--- config.mk ---
export PLATFORM = asap7
export DESIGN_NAME = ifu_prefetch_queue
export DESIGN_NICKNAME = d
export VERILOG_FILES = /design/src/rtl/ifu_prefetch_queue.sv
export SDC_FILE = /design/constraint.sdc
export NUM_CORES = 1
export LEC_CHECK = 0
export BUFFER_PORTS_ARGS = -buffer_cell BUFx2_ASAP7_75t_R
export CAP_MARGIN = 25
export CELL_PAD_IN_SITES_DETAIL_PLACEMENT = 0
export CELL_PAD_IN_SITES_GLOBAL_PLACEMENT = 1
export CORE_MARGIN = 3
export CORE_UTILIZATION = 51
export CORNER = BC
export CTS_CLUSTER_DIAMETER = 40
export DETAILED_ROUTE_END_ITERATION = 10
export PLACE_DENSITY = 0.95
export SLEW_MARGIN = 0
export SYNTH_ARGS = -nofsm -noshare
export SYNTH_HDL_FRONTEND = slang
export SYNTH_SLANG_ARGS = --single-unit
--- constraint.sdc ---
# times in ps, capacitances in fF
create_clock -name clk -period 632 [get_ports clk]
set_input_delay 63.2 -clock clk [delete_from_list [all_inputs] [get_ports clk]]
set_output_delay 63.2 -clock clk [all_outputs]
set_load 0.5 [all_outputs]
--- src/rtl/ifu_prefetch_queue.sv ---
// Instruction prefetch queue: issues sequential fetches on the inst SRAM-like bus,
// buffers {pc,instr} pairs in order and squashes in-flight responses on redirect.
module ifu_prefetch_queue #(
  parameter int                 DEPTH    = 4,
  parameter int                 IDX_W    = $clog2(DEPTH),
  parameter int                 ADDR_W   = 32,
  parameter int                 DATA_W   = 32,
  parameter logic [ADDR_W-1:0]  RESET_PC = 32'hBFC00000
) (
  input  logic              clk,
  input  logic              reset,
  input  logic              redirect_valid,
  input  logic [ADDR_W-1:0] redirect_pc,
  output logic              inst_sram_req,
  output logic [ADDR_W-1:0] inst_sram_addr,
  input  logic              inst_sram_addr_ok,
  input  logic              inst_sram_data_ok,
  input  logic [DATA_W-1:0] inst_sram_rdata,
  output logic              out_valid,
  output logic [ADDR_W-1:0] out_pc,
  output logic [DATA_W-1:0] out_instr,
  input  logic              out_ready,
  output logic [IDX_W:0]    occupancy
);

  localparam logic [IDX_W:0] LP_DEPTH = (IDX_W+1)'(DEPTH);

  logic [IDX_W:0]    r_rd;
  logic [IDX_W:0]    r_fill;
  logic [IDX_W:0]    r_alloc;
  logic [IDX_W:0]    r_drop_cnt;
  logic [ADDR_W-1:0] r_prefetch_pc;
  logic [ADDR_W-1:0] r_pc_q    [DEPTH];
  logic [DATA_W-1:0] r_instr_q [DEPTH];

  logic w_full;
  logic w_hs;
  logic w_fill_en;
  logic w_pop;

  assign w_full         = (r_alloc - r_rd) == LP_DEPTH;
  assign inst_sram_req  = !reset && !w_full && !redirect_valid;
  assign inst_sram_addr = r_prefetch_pc;
  assign w_hs           = inst_sram_req && inst_sram_addr_ok;
  // A response only lands in the queue once every pre-redirect response has drained.
  assign w_fill_en      = inst_sram_data_ok && (r_drop_cnt == '0) && !redirect_valid && !reset;
  assign w_pop          = out_valid && out_ready;

  assign out_valid = (r_fill != r_rd);
  assign out_pc    = r_pc_q[r_rd[IDX_W-1:0]];
  assign out_instr = r_instr_q[r_rd[IDX_W-1:0]];
  assign occupancy = r_alloc - r_rd;

  always_ff @(posedge clk) begin
    if (reset) begin
      r_rd          <= '0;
      r_fill        <= '0;
      r_alloc       <= '0;
      r_drop_cnt    <= '0;
      r_prefetch_pc <= RESET_PC;
    end else if (redirect_valid) begin
      // Everything still outstanding (unfilled allocations plus earlier drops) gets squashed.
      r_rd          <= '0;
      r_fill        <= '0;
      r_alloc       <= '0;
      r_prefetch_pc <= redirect_pc;
      r_drop_cnt    <= r_drop_cnt + (r_alloc - r_fill)
                       - {{IDX_W{1'b0}}, inst_sram_data_ok};
    end else begin
      if (w_hs) begin
        r_alloc       <= r_alloc + 1'b1;
        r_prefetch_pc <= r_prefetch_pc + ADDR_W'(4);
      end
      if (inst_sram_data_ok) begin
        if (r_drop_cnt == '0) r_fill <= r_fill + 1'b1;
        else                  r_drop_cnt <= r_drop_cnt - 1'b1;
      end
      if (w_pop) r_rd <= r_rd + 1'b1;
    end
  end

  always_ff @(posedge clk) begin
    if (w_hs)      r_pc_q[r_alloc[IDX_W-1:0]]   <= r_prefetch_pc;
    if (w_fill_en) r_instr_q[r_fill[IDX_W-1:0]] <= inst_sram_rdata;
  end

endmodule

Word-level counts from Yosys, hierarchy flattened
Memories as Yosys holds them, arrays and structs flattened. A register that Yosys moved wholly into a read port is not among the register bits.
Cells that the tools add are included.

cells by class
  bitwise logic cells = 0
  $mul = 0
  eq/ne operators = 3
  $add $sub $neg = 9
  magnitude comparators = 0
  reductions and logical operators = 16
  muxes and demuxes = 13
  shift operators = 0
  divide/modulo/power cells = 0

operators with widths
  operator                                                             number
  32-bit 2-to-1 mux                                                    2
  32-bit by 3-bit adder with 32-bit output (second input constant)     1
  3-bit by 1-bit adder with 3-bit output (second input constant)       3
  3-bit 2-to-1 mux                                                     3
  2-bit 2-to-1 mux                                                     4
  1-bit logical AND                                                    7
  3-bit subtractor                                                     2
  1-bit 2-to-1 mux                                                     4
  2-bit AND reduction                                                  2
  2-bit nonzero test                                                   2
  3-bit adder                                                          1
  3-bit == test (second input constant)                                1
  1-bit zero test                                                      3
  3-bit zero test                                                      1
  3-bit inequality test                                                1
  3-bit by 1-bit subtractor with 3-bit output                          1
  3-bit by 1-bit subtractor with 3-bit output (second input constant)  1
  2-bit inequality test (second input constant)                        1
  2-bit OR reduction                                                   1

word-level totals
  word-level logic and storage cells = 48
  bits in writable memories = 256
  memories = 2
  flip-flop bits (word level) = 44
  input port bits = 70
  ROM bits = 0
  output and inout bits = 101
  latch bits = 0

memories
  name       depth  bits a word  read ports  clocked after memory_dff  write ports  RTL line  text
  r_instr_q  4      32           1           1                         1            34        logic [DATA_W-1:0] r_instr_q [DEPTH];
  r_pc_q     4      32           1           1                         1            33        logic [ADDR_W-1:0] r_pc_q [DEPTH];

Logic depth before layout (Yosys ltp)
Gate-level depths: netlist of the first run.

  word-level depth = 8
  depth in mapped cells = 11
  depth with buffers taken out = 10

Least setup slack after synthesis of the first run
OpenSTA, ideal clock, no wires.

  path type = register to register
  start = register r_alloc[1]
  end = register r_drop_cnt[2]
  setup slack = 339.7 ps
  period minus slack after synthesis = 292.3 ps
  cell stages (with the launch flop) = 12
  library setup time = 15.4 ps
  arrival time = 277.0 ps
  required time = 616.6 ps
  buffers on the path = 3
  cell sequence = DFFHQNx1 > BUFx2 > INVx1 > BUFx2 > BUFx2 > FAx1 > NOR2x1 > FAx1 > XNOR2x2 > XNOR2x2 > OA21x2 > NOR2x1

between the ends
  word-level cells in the longest chain between the ends = 4

ends and longest elaborated chain
  element                                      RTL line  text
  from (decl)                                  30        logic [IDX_W:0] r_alloc;
  from (signal assigned)                       71        r_alloc <= r_alloc + 1'b1;
  3-bit subtractor                             67        r_drop_cnt <= r_drop_cnt + (r_alloc - r_fill)
  3-bit adder                                  67
  3-bit by 1-bit subtractor with 3-bit output  68        - {{IDX_W{1'b0}}, inst_sram_data_ok};
  3-bit 2-to-1 mux                             61        end else if (redirect_valid) begin
  to (signal assigned)                         67
  to (signal assigned)                         76        else r_drop_cnt <= r_drop_cnt - 1'b1;
  to (decl)                                    31        logic [IDX_W:0] r_drop_cnt;

No other way between the ends.
A chain may end at the register's enable or synchronous reset.

==> metrics.txt, run 1 <==
status=finished clean; reg-to-reg startpoint=r_alloc[1]$_SDFFE_PP0P_; fillers=about 2,100; dominant cell type by area after synthesis=DFFHQNx1; min cycle time layout=~490 ps; DRT Wirelength=just under 5000 um; sequential fraction of the synthesis area=~41%; Vias/cell=between 7 and 8; total track usage=7.97%; DRC Markers=0; post-route design area=~230 um^2; CTS sink cnt=roughly 300; Crit path required time=569 ps; Max-Cap Viols=0; #FFs+latches synth=302; Synth area leaders=DFFHQNx1, AO21x1, NOR2x1; synth unique cells=39; Top FF cell, synth=DFFHQNx1; largest family of logic cells by synthesized area=compound AO/OA/AOI/OAI gates; post-CTS resize count=0; post-synthesis adder-cell area fraction=0.480%; Rel. slew slack=34.3%; 1st-pass router iterations=4; number of global-route vias before repair=roughly 13,000; PD cells=around 8900 mW/mm^2; Final Util=a little under three fifths; largest net degree at the start of global routing=80; Slew @ Worst Pin=around 210 ps; Place WS=about 180 ps; CTS Buf Count=36; cell area after synthesis=roughly 210 um^2; initial DRC count=375; M2 WL=about 1800 um; grt ovf=0; hpwl dp=between 3000 and 4000 um; initial core utilization=around 52%; post-synthesis area per instance=between 0.1 and 0.15 um^2; maximum vdd drop=just over 3 mV; post-route ant nets=0; leakage=between 100 and 150 nW; first-pass GRT wire length=around 7300 um; H-Tree Depth=2; fin nets=1,880; final setup vio count=0; Max Fanout on Critical Path=65; Clock Skews=roughly 5.2 ps; Detail Route M4 WL=between 600 and 700 um; Antenna Cells=0; Hold Crit Class=in -> reg; CORE AREA=around 400 um^2; placed cell area=about 220 um^2; Post-Synthesis Cells=~1,700; clk slew on worst S/H paths=about 12 ps; die area=roughly 700 um^2; endpoints failing hold=0; final worst slack=between 100 and 150 ps; CTS tree=built; post-route setup TNS=0 ps; RSZ-0062 raised after global routing=no; Top Ports=between 150 and 200; fraction of layout cells with a size suffix above 1=26.3%; WL/cell=2.44 um; Die H=between 20 and 30 um; Syn Nets=about 1,800; crit share post-route=77.1%; Synth top area share=41.5%; Clock Latency Late Sink=around 74 ps; routability cong.=about 0.57; postcts setup bufs=0; Critical Path End Type=output port; CP Launch Type=flop; worst setup path class=reg -> out; r2r setup slk=204 ps; Row Count=74; fraction of the mapped netlist area in simple logic gates=about a fifth; asr flop ratio synth=0%; highest clock rate=2050 MHz; YS warnings=1; Die Wd=26.4 um; Max Buffers Root-to-Sink=3; crit path DAT=about 420 ps; compound-cell area share of the yosys netlist=28.5%; M3 wire len=approximately 2100 um; root buf cell=BUFx4; port bufs=170; Via Count=15,040; hold_sp=inst_sram_rdata[8]; Final Max Tran Viols=0; Area growth syn-to-layout=8.81%; XOR/XNOR Fraction of Synth Area=1.43%
-- path summary, 6_finish.rpt --
kind,to,depth (start not counted)
max,out_pc[17],6
min,r_instr_q[2][8]$_DFFE_PP_,2
max reg2reg,r_pc_q[1][6]$_DFFE_PP_,7
min reg2reg,r_pc_q[1][28]$_DFFE_PP_,1
-- critical path, stage by stage (launching register included) --
cell      delay (ps)
DFFHQNx2          39
BUFx3             56
INVx1             85
BUFx3             53
OA211x2           46
AO21x1            19
BUFx2             16
-- kinds of logic (layout without fill, tap and decap cells) --
kind of cell | count (synthesis) | in the layout
AND/OR/NAND/NOR | 452 | 452
adder cells (fa/ha/maj) | 5 | 5
AO/OA/AOI/OAI | 606 | 606
buffers and inverters | 333 | 448
flip-flops | 302 | 302
XOR/XNOR | 19 | 19
-- synth_stat cells (all sizes together) (14+ instances only) --
master,n
AND2,19
AOI21,72
OA21,81
INV,189
BUF,144
OA211,75
DFFHQN,302
AO21,342
NAND2,76
XNOR2,15
AND3,81
OR3,19
NOR2,214
OR4,14
-- metal layers --
metal	share of wire (%)	track usage [%]	vias to the layer above
M1	-	-	5915
M2	38	18.3	7999
M3	44	14.8	980
M4	14	4.07	144
M5	3.1	1.74	2
M6	0	0	0
M7	0	0	-
-- registers in the layout, summed over array words and instances, names as in the netlist, named ones only --
register        flops
r_instr_q         128
r_pc_q            128
inst_sram_addr     32
r_alloc             3
r_drop_cnt          3
r_fill              3
r_rd                3
-- metrics by stage --
stage	std cells	power [W]	hold slack, ps
2_1_floorplan	1717	0.00135	36.6
3_3_place_gp	1901	0.00147	37.3
3_5_place_dp	1902	0.00147	37.7
4_1_cts	1968	0.00206	0.210
5_1_grt	1980	0.00212	0.677
6_report	1980	0.00205	6.65
-- cell usage in the layout (no fill, tap or decap), types with 6 or more instances in the layout --
cell type  Yosys  layout
OR5x1          7       7
BUFx3         13       7
OR2x2          8       8
NAND2x1       75      75
DFFHQNx1     302     299
BUFx16f        0       6
AND3x1        81      79
AO22x1         6       6
AO221x1        7       7
XNOR2x2       15      15
AND2x2        19      19
OR3x1         16      16
OA211x2       75      75
BUFx2        127     189
AOI21x1       72      72
AO21x1       342     342
AO32x1         8       8
BUFx4f         2       7
OA21x2        81      81
OR4x1         14      14
INVx1        189     188
BUFx8          0      32
NOR2x1       214     214
-- final cells by class --
| class | instances | area [um^2] | share of cell area [%] |
|---|---|---|---|
| flip-flops and latches | 302 | 88.1 | 38.1 |
| inverters | 189 | 8.28 | 3.58 |
| multi-input cells | 1082 | 105 | 45.5 |
| well taps | 148 | 4.32 | 1.87 |
| clock inverters | 4 | 0.292 | 0.126 |
| clock buffers | 61 | 8.81 | 3.81 |
| repair buffers | 194 | 16.1 | 6.96 |
-- where the power goes --
group	total, W	internal, W	switching (W)
combinational	0.000459	0.000281	0.000178
sequential	0.000985	0.000902	0.0000828
clock	0.000608	0.000344	0.000264
-- repair_timing --
action / CTS / global route
setup endpoints to repair: 0 / 0
hold buffers: 1 / 5
endpoints found under the hold margin: 1 / 5
No activity file was read; power rests on OpenSTA's default activity.
==> inputs of run 2 (changes only) <==
--- a/config.mk
+++ b/config.mk
@@ -10,11 +10,11 @@
 export CELL_PAD_IN_SITES_DETAIL_PLACEMENT = 0
 export CELL_PAD_IN_SITES_GLOBAL_PLACEMENT = 1
 export CORE_MARGIN = 3
-export CORE_UTILIZATION = 51
+export CORE_UTILIZATION = 42
 export CORNER = BC
 export CTS_CLUSTER_DIAMETER = 40
 export DETAILED_ROUTE_END_ITERATION = 10
-export PLACE_DENSITY = 0.95
+export PLACE_DENSITY = 0.86
 export SLEW_MARGIN = 0
 export SYNTH_ARGS = -nofsm -noshare
 export SYNTH_HDL_FRONTEND = slang
==> constraint.sdc (replaced) <==
# times in ps, capacitances in fF
create_clock -name clk -period 430 [get_ports clk]
set_input_delay 43 -clock clk [delete_from_list [all_inputs] [get_ports clk]]
set_output_delay 43 -clock clk [all_outputs]
set_load 0.5 [all_outputs]
==> run 2 against run 1 <==
Net effect: worst hold slack got worse by 5.4 ps; power rose by 48%; clock power rose by 47%; final area increased by 1.5%; non-clock buffer count increased by 70; first-iteration DRC count rose by 7.7%; clock skew increased by 3.2 ps; via count increased by 0.46%; utilization fell by 9.7 points; global-route usage decreased by 0.91 points.
==> metrics.txt, run 2 (synthesis results as in run 1) <==
Row Count=82 (+11%); 1st-pass router iterations=5 (+1); Max Fanout on Critical Path=28 (-57%); worst r2r dst=r_pc_q[0][3]$_DFFE_PP_; Worst Setup EP=r_pc_q[0][3]$_DFFE_PP_; M2 WL=1910 um (+3.8%); min cycle time layout=around 370 ps; fraction of layout cells with a size suffix above 1=27.7% (+1.4 points); routability cong.=0.551 (-3.7%); CTS Buf Count=18 (-50%); cells on worst reg2reg path=9 (+2); Place WS=80.1 ps (-104 ps); final setup vio count=0 (unchanged); initial core utilization=42.7% (-9.5 points); Clock Latency Late Sink=69 ps (-5 ps); post-route setup TNS=0 ps (unchanged); WL/cell=2.42 um (-0.61%); Antenna Cells=0 (unchanged); reg-to-reg startpoint=r_rd[0]$_SDFFE_PP0P_; port bufs=170 (unchanged); first-pass GRT wire length=7470 um (+2.5%); Slew @ Worst Pin=161 ps (-49.4 ps); r2r setup slk=64 ps (-140 ps); post-layout power=0.00303 W (+48%); CORE AREA=497 um^2 (+22%); CTS sink cnt=302 (unchanged); Sw Ratio=25.9% (+0.29 points); slowest CP cell=NAND2x1; Via Count=15,109 (+0.46%); clk slew on worst S/H paths=20 ps (+9 ps); Clock Skews=8.41 ps (+3.17 ps); Vias/cell=7.43 (-2.2%); largest net degree at the start of global routing=69 (-14%); fin nets=1,932 (+2.8%); Cell Chain, Critical Path=INVx1, AND2x2, FAx1, XNOR2x2, XNOR2x2, OA211x2, NAND2x1, BUFx6f, OA21x2; Area growth syn-to-layout=10.4%; Final Max Tran Viols=0 (unchanged); number of global-route vias before repair=13,746 (+5.0%); RSZ-0062 raised after global routing=no; Detail Route M4 WL=626 um (-9.5%); Max-Cap Viols=0 (unchanged); CTS tree=built; Top Ports=171 (unchanged); PD cells=12,900 mW/mm^2 (+45%); Max stage delay on crit path=64 ps (-21 ps); CP Launch Type=flop; sw power=0.000784 W (+49%); highest clock rate=approximately 2700 MHz; Die H=28.5 um (+7.9%); most common cell after layout, fill and taps aside=AO21x1; H-Tree Depth=1 (-1); post-CTS resize count=0 (unchanged); worst setup path startpoint=r_rd[0]$_SDFFE_PP0P_; endpoints failing hold=0 (unchanged); Rel. slew slack=49.7% (+15 points); Cell Int Power=0.00225 W (+47%); sequential power share=47.7% (-0.3 points); initial DRC count=404 (+7.7%); worst setup path class=reg -> reg; die area=812 um^2 (+16%); status=finished clean; Crit path required time=486 ps (-83 ps); root buf cell=BUFx8; most frequent cells in the layout=AO21x1, DFFHQNx1, BUFx2; total track usage=7.06% (-0.91 points); hpwl dp=3360 um (+5.7%); DRT Wirelength=4930 um (+2.1%); grt ovf=0 (unchanged); post-route ant nets=0 (unchanged); Comb pwr share=22.7% (+0.3 points); maximum vdd drop=4.44 mV (+45%); final worst slack=64.2 ps (-80.6 ps); most frequent CP cell=XNOR2x2; leakage=149 nW (+1.2%); Top Layer Used=M5; crit path DAT=422 ps (-2 ps); Max Buffers Root-to-Sink=3 (unchanged); Die Wd=28.5 um (+7.9%); Clock Power Share=29.5% (about the same); Critical Path End Type=flop; M3 wire len=2280 um (+6.5%); Hold Crit Class=in -> reg; DRC Markers=0 (unchanged); crit share post-route=85.1%
## run 2: cell types whose count changed in the layout (fill, tap and decap cells not counted)
cell	change
BUFx12	-1
BUFx8	-29
DFFHQNx1	+1
BUFx4f	-6
BUFx24	+2
INVx6	+1
INVx5	+3
BUFx16f	+10
BUFx3	+12
BUFx2	+50
DFFHQNx2	-1
BUFx6f	+3
BUFx4	-5
INVx3	-3
## run 2: worst min-delay path by stage
stage                             from                              end  slack (ps)  depth (start not counted)
4_1_cts                redirect_pc[26]  inst_sram_addr[26]$_SDFFE_PP1P_         0.4                          3
2_1_floorplan   r_pc_q[2][8]$_DFFE_PP_           r_pc_q[2][8]$_DFFE_PP_          37                          1
5_1_grt                redirect_pc[28]  inst_sram_addr[28]$_SDFFE_PP1P_           2                          3
3_3_place_gp   r_pc_q[2][21]$_DFFE_PP_          r_pc_q[2][21]$_DFFE_PP_          37                          1
3_5_place_dp   r_pc_q[1][22]$_DFFE_PP_          r_pc_q[1][22]$_DFFE_PP_          38                          1
6_report           inst_sram_rdata[17]       r_instr_q[1][17]$_DFFE_PP_           1                          3
## run 2: power groups by stage
stage	Clock [W]	Sequential (W)	Combinational, W
2_1_floorplan	0	0.00146	0.000519
3_3_place_gp	0	0.00148	0.000676
3_5_place_dp	0	0.00148	0.000682
4_1_cts	0.000903	0.00145	0.000699
5_1_grt	0.000930	0.00145	0.000733
6_report	0.000894	0.00145	0.000689
## run 2: layer usage
metal | GRT usage, % | up-vias
M7 | 0 | -
M6 | 0 | 0
M5 | 0.977 | 0
M4 | 2.87 | 109
M3 | 13.9 | 827
M2 | 16.4 | 8170
M1 | - | 6003
## run 2: cell type report
cell class | count | area (um^2)
clock buffers | 27 | 7.49
clock inverters | 5 | 0.496
fillers | 2430 | 263
inverters | 189 | 8.28
multi-input cells | 1082 | 105
flip-flops and latches | 302 | 88.1
well taps | 164 | 4.78
repair buffers | 264 | 20.1
## run 2: timing repair
| item | 4_1_cts | 5_1_grt |
|---|---|---|
| setup buffers | 0 | 0 |
| hold endpoints to repair | 155 | 0 |
| hold buffers | 67 | 0 |
| setup endpoints to repair | 0 | 0 |
## run 2: metrics by stage
step	instance area (um^2)	cells	util (%)	hold slack [ps]
after detailed placement	222	1934	44.6	37.6
after global routing	235	2033	47.2	1.62
after floorplan	212	1717	-	36.6
after global placement	222	1934	44.6	37.3
after CTS	235	2033	47.2	0.442
final	235	2033	47.2	1.23
## run 2: worst max-delay path, delay by kind of cell, from the launching register on
kind / cells / cell delay (ps)
adders and majority gates: 1 / 23
and+or+nand+nor: 2 / 85
buffers and inverters: 2 / 48
DFF: 1 / 45
AOI/OAI and AO/OA: 2 / 70
xor gates and xnor gates: 2 / 58
==> inputs of run 3 (changes only) <==
--- a/config.mk
+++ b/config.mk
@@ -5,17 +5,17 @@
 export SDC_FILE = /design/constraint.sdc
 export NUM_CORES = 1
 export LEC_CHECK = 0
+export ABC_AREA = 1
 export BUFFER_PORTS_ARGS = -buffer_cell BUFx2_ASAP7_75t_R
 export CAP_MARGIN = 25
 export CELL_PAD_IN_SITES_DETAIL_PLACEMENT = 0
 export CELL_PAD_IN_SITES_GLOBAL_PLACEMENT = 1
 export CORE_MARGIN = 3
-export CORE_UTILIZATION = 42
+export CORE_UTILIZATION = 43
 export CORNER = BC
 export CTS_CLUSTER_DIAMETER = 40
 export DETAILED_ROUTE_END_ITERATION = 10
-export PLACE_DENSITY = 0.86
-export SLEW_MARGIN = 0
+export PLACE_DENSITY = 0.87
 export SYNTH_ARGS = -nofsm -noshare
 export SYNTH_HDL_FRONTEND = slang
 export SYNTH_SLANG_ARGS = --single-unit
==> run 3 against run 2 <==
Net effect: sequential share of layout area is 0.70 points lower; critical path depth is 1 higher; worst hold slack better by 2.1 ps; critical path type unchanged.
==> metrics.txt, run 3 <==
status=finished clean; sw power=0.000752 W (-4.1%); sequential power share=48.6% (+0.9 points); Clock Latency Late Sink=66 ps (-3 ps); initial DRC count=331 (-18%); CP top delay family=buffers and inverters; sequential fraction of the synthesis area=39.8% (-1.6 points); #FFs+latches synth=302 (unchanged); die area=823 um^2 (+1.4%); Vias/cell=7.44 (+0.15%); Max-Cap Viols=0 (unchanged); CP Launch Type=flop; post-CTS resize count=0 (unchanged); Clock Skews=6.37 ps (-2.04 ps); synth unique cells=27 (-31%); most frequent cells in the layout=AO21x1, DFFHQNx1, BUFx2; r2r setup slk=47 ps (-18 ps); WL/cell=2.51 um (+3.7%); Synth area leaders=DFFHQNx1, AO21x1, NAND2x1; crit path DAT=433 ps (+12 ps); post-route design area=239 um^2 (+1.9%); Crit path required time=480 ps (-6 ps); routability cong.=0.550 (-0.20%); Cell Chain, Critical Path=INVx1, NOR2x1, FAx1, XOR2x2, XOR2x2, OAI21x1, NOR2x2, BUFx6f, AO21x1, OAI21x1; post-route ant nets=0 (unchanged); slowest CP cell=DFFHQNx1; Antenna Cells=0 (unchanged); maximum vdd drop=3.93 mV (-11%); post-route setup TNS=0 ps (unchanged); sequential cell area=88.1 um^2 (about the same); Slew @ Worst Pin=271 ps (+111 ps); Clock Power Share=28.3% (-1.2 points); RSZ-0062 raised after global routing=no; worst setup path class=reg -> reg; Max Buffers Root-to-Sink=3 (unchanged); first-pass GRT wire length=7940 um (+6.3%); fillers=2,541 (+4.6%); Hold Crit Class=in -> reg; Final Max Tran Viols=0 (unchanged); DRC Markers=0 (unchanged); clk slew on worst S/H paths=15 ps (-5 ps); Top Ports=171 (unchanged); min cycle time layout=383 ps (+17.6 ps); fraction of layout cells with a size suffix above 1=25.2% (-2.5 points); CTS Buf Count=17 (-1); asr flop ratio synth=0% (unchanged); Sw Ratio=26.6% (+0.76 points); endpoints failing hold=0 (unchanged); Multi-input gate area=113 um^2 (+7.7%); Max Fanout on Critical Path=83 (+200%); Die Wd=28.7 um (+0.67%); dominant cell type by area after synthesis=DFFHQNx1; number of global-route vias before repair=14,233 (+3.5%); Comb pwr share=23.0% (+0.3 points); placed cell area=228 um^2 (+2.9%); CP bufs+invs=2 (unchanged); highest clock rate=2610 MHz (-4.6%); hold slack=3.32 ps (+2.09 ps); initial core utilization=43.6% (+0.91 points); hpwl dp=3540 um (+5.5%); most frequent cells after synthesis=AO21x1, DFFHQNx1, NAND2x1; YS warnings=1 (unchanged); leakage=150 nW (+0.40%); total track usage=7.35% (+0.30 points); port bufs=170 (unchanged); Critical Path End Type=flop; CTS sink cnt=302 (unchanged); DRT Wirelength=5170 um (+5.0%); Top FF cell, synth=DFFHQNx1; H-Tree Depth=1 (unchanged); Syn Nets=1,839 (+2.6%); Cell Int Power=0.00207 W (-7.8%); cell area after synthesis=221 um^2 (+4.1%); Final Util=47.1% (about the same); root buf cell=BUFx8; final setup vio count=0 (unchanged); crit share post-route=89.2% (+4.1 points); Synth top area share=39.8% (-1.6 points); Place WS=73.9 ps (-6.21 ps); grt ovf=0 (unchanged); fin nets=1,958 (+1.3%); Post-Synthesis Cells=1,764 (+2.7%); PD cells=11,800 mW/mm^2 (-8.5%); Max stage delay on crit path=56 ps (-8 ps); largest net degree at the start of global routing=129 (+87%); Area growth syn-to-layout=8.01%; CTS tree=built; post-synthesis area per instance=0.125 um^2 (+1.4%); Die H=28.7 um (+0.67%); Rel. slew slack=15.2% (-35 points); most common cell after layout, fill and taps aside=AO21x1; final worst slack=46.6 ps (-17.6 ps); cell with the most instances after synthesis=AO21x1; CORE AREA=507 um^2 (+1.9%); 1st-pass router iterations=4 (-1); Row Count=83 (+1.2%); Via Count=15,325 (+1.4%)
run 3: changes by cell type in the layout (fill, tap and decap cells not counted), moves of 36 or more:
cell | previous run | this run
AND3x1 | 79 | 7
OAI21x1 | 4 | 149
NAND2x1 | 75 | 221
OA211x2 | 75 | 0
AO21x1 | 342 | 426
NOR2x1 | 214 | 90
INVx1 | 188 | 138
OA21x2 | 81 | 117
run 3: what timing repair did:
item	CTS	global route
hold buffers	56	1
setup buffers	0	0
hold endpoints to repair	119	1
run 3: per-stage QoR:
step | instances | total power [W]
after floorplan | 1764 | 0.00190
after global placement | 1972 | 0.00205
after detailed placement | 1973 | 0.00206
after CTS | 2058 | 0.00284
after global routing | 2059 | 0.00290
final | 2059 | 0.00282
run 3: power groups by stage:
stage               combinational (W)  sequential, W  clock (W)
floorplan                    0.000524        0.00138          0
global placement             0.000641        0.00141          0
detailed placement           0.000647        0.00141          0
CTS                          0.000662        0.00137   0.000807
global route                 0.000690        0.00138   0.000836
finish                       0.000650        0.00137   0.000800
run 3: area by class of cell:
cell class / instances / area share [%]
clock inverters: 3 / 0.104
well taps: 166 / 2.03
flip-flops and latches: 302 / 36.9
multi-input cells: 1164 / 47.5
repair buffers: 256 / 8.18
inverters: 142 / 2.63
clock buffers: 26 / 2.73
run 3: final timing paths:
| path | endpoint | from | depth (start not counted) |
|---|---|---|---|
| worst max-delay path | r_pc_q[3][14]$_DFFE_PP_ | r_alloc[0]$_SDFFE_PP0P_ | 10 |
| worst min-delay path | inst_sram_addr[22]$_SDFFE_PP1P_ | redirect_pc[22] | 5 |
| worst max register to register | r_pc_q[3][14]$_DFFE_PP_ | r_alloc[0]$_SDFFE_PP0P_ | 10 |
| worst min register to register | r_pc_q[3][24]$_DFFE_PP_ | r_pc_q[3][24]$_DFFE_PP_ | 2 |
run 3: per-layer routing:
layer	routed length (um)	vias up	GRT usage [%]
M1	-	6021	-
M6	0	0	0
M3	2490	810	15.0
M7	0	-	0
M4	672	122	3.27
M2	1870	8372	16.1
M5	141	0	1.24
run 3: cell families (layout without fill, tap and decap cells):
family	count (synthesis)	after routing	synth area share [%]
AO/OA/AOI/OAI	759	759	33.6
AND/OR/NAND/NOR	376	376	15.4
flip-flops	302	302	39.8
buffers and inverters	298	427	8.96
XOR/XNOR	24	24	1.74
adder cells (fa/ha/maj)	5	5	0.461
run 3: worst reg2reg max path, stage by stage, from the launching register on:
cell	delay, ps
DFFHQNx1	56
INVx1	31
NOR2x1	16
FAx1	21
XOR2x2	34
XOR2x2	21
OAI21x1	15
NOR2x2	40
BUFx6f	68
AO21x1	60
OAI21x1	6
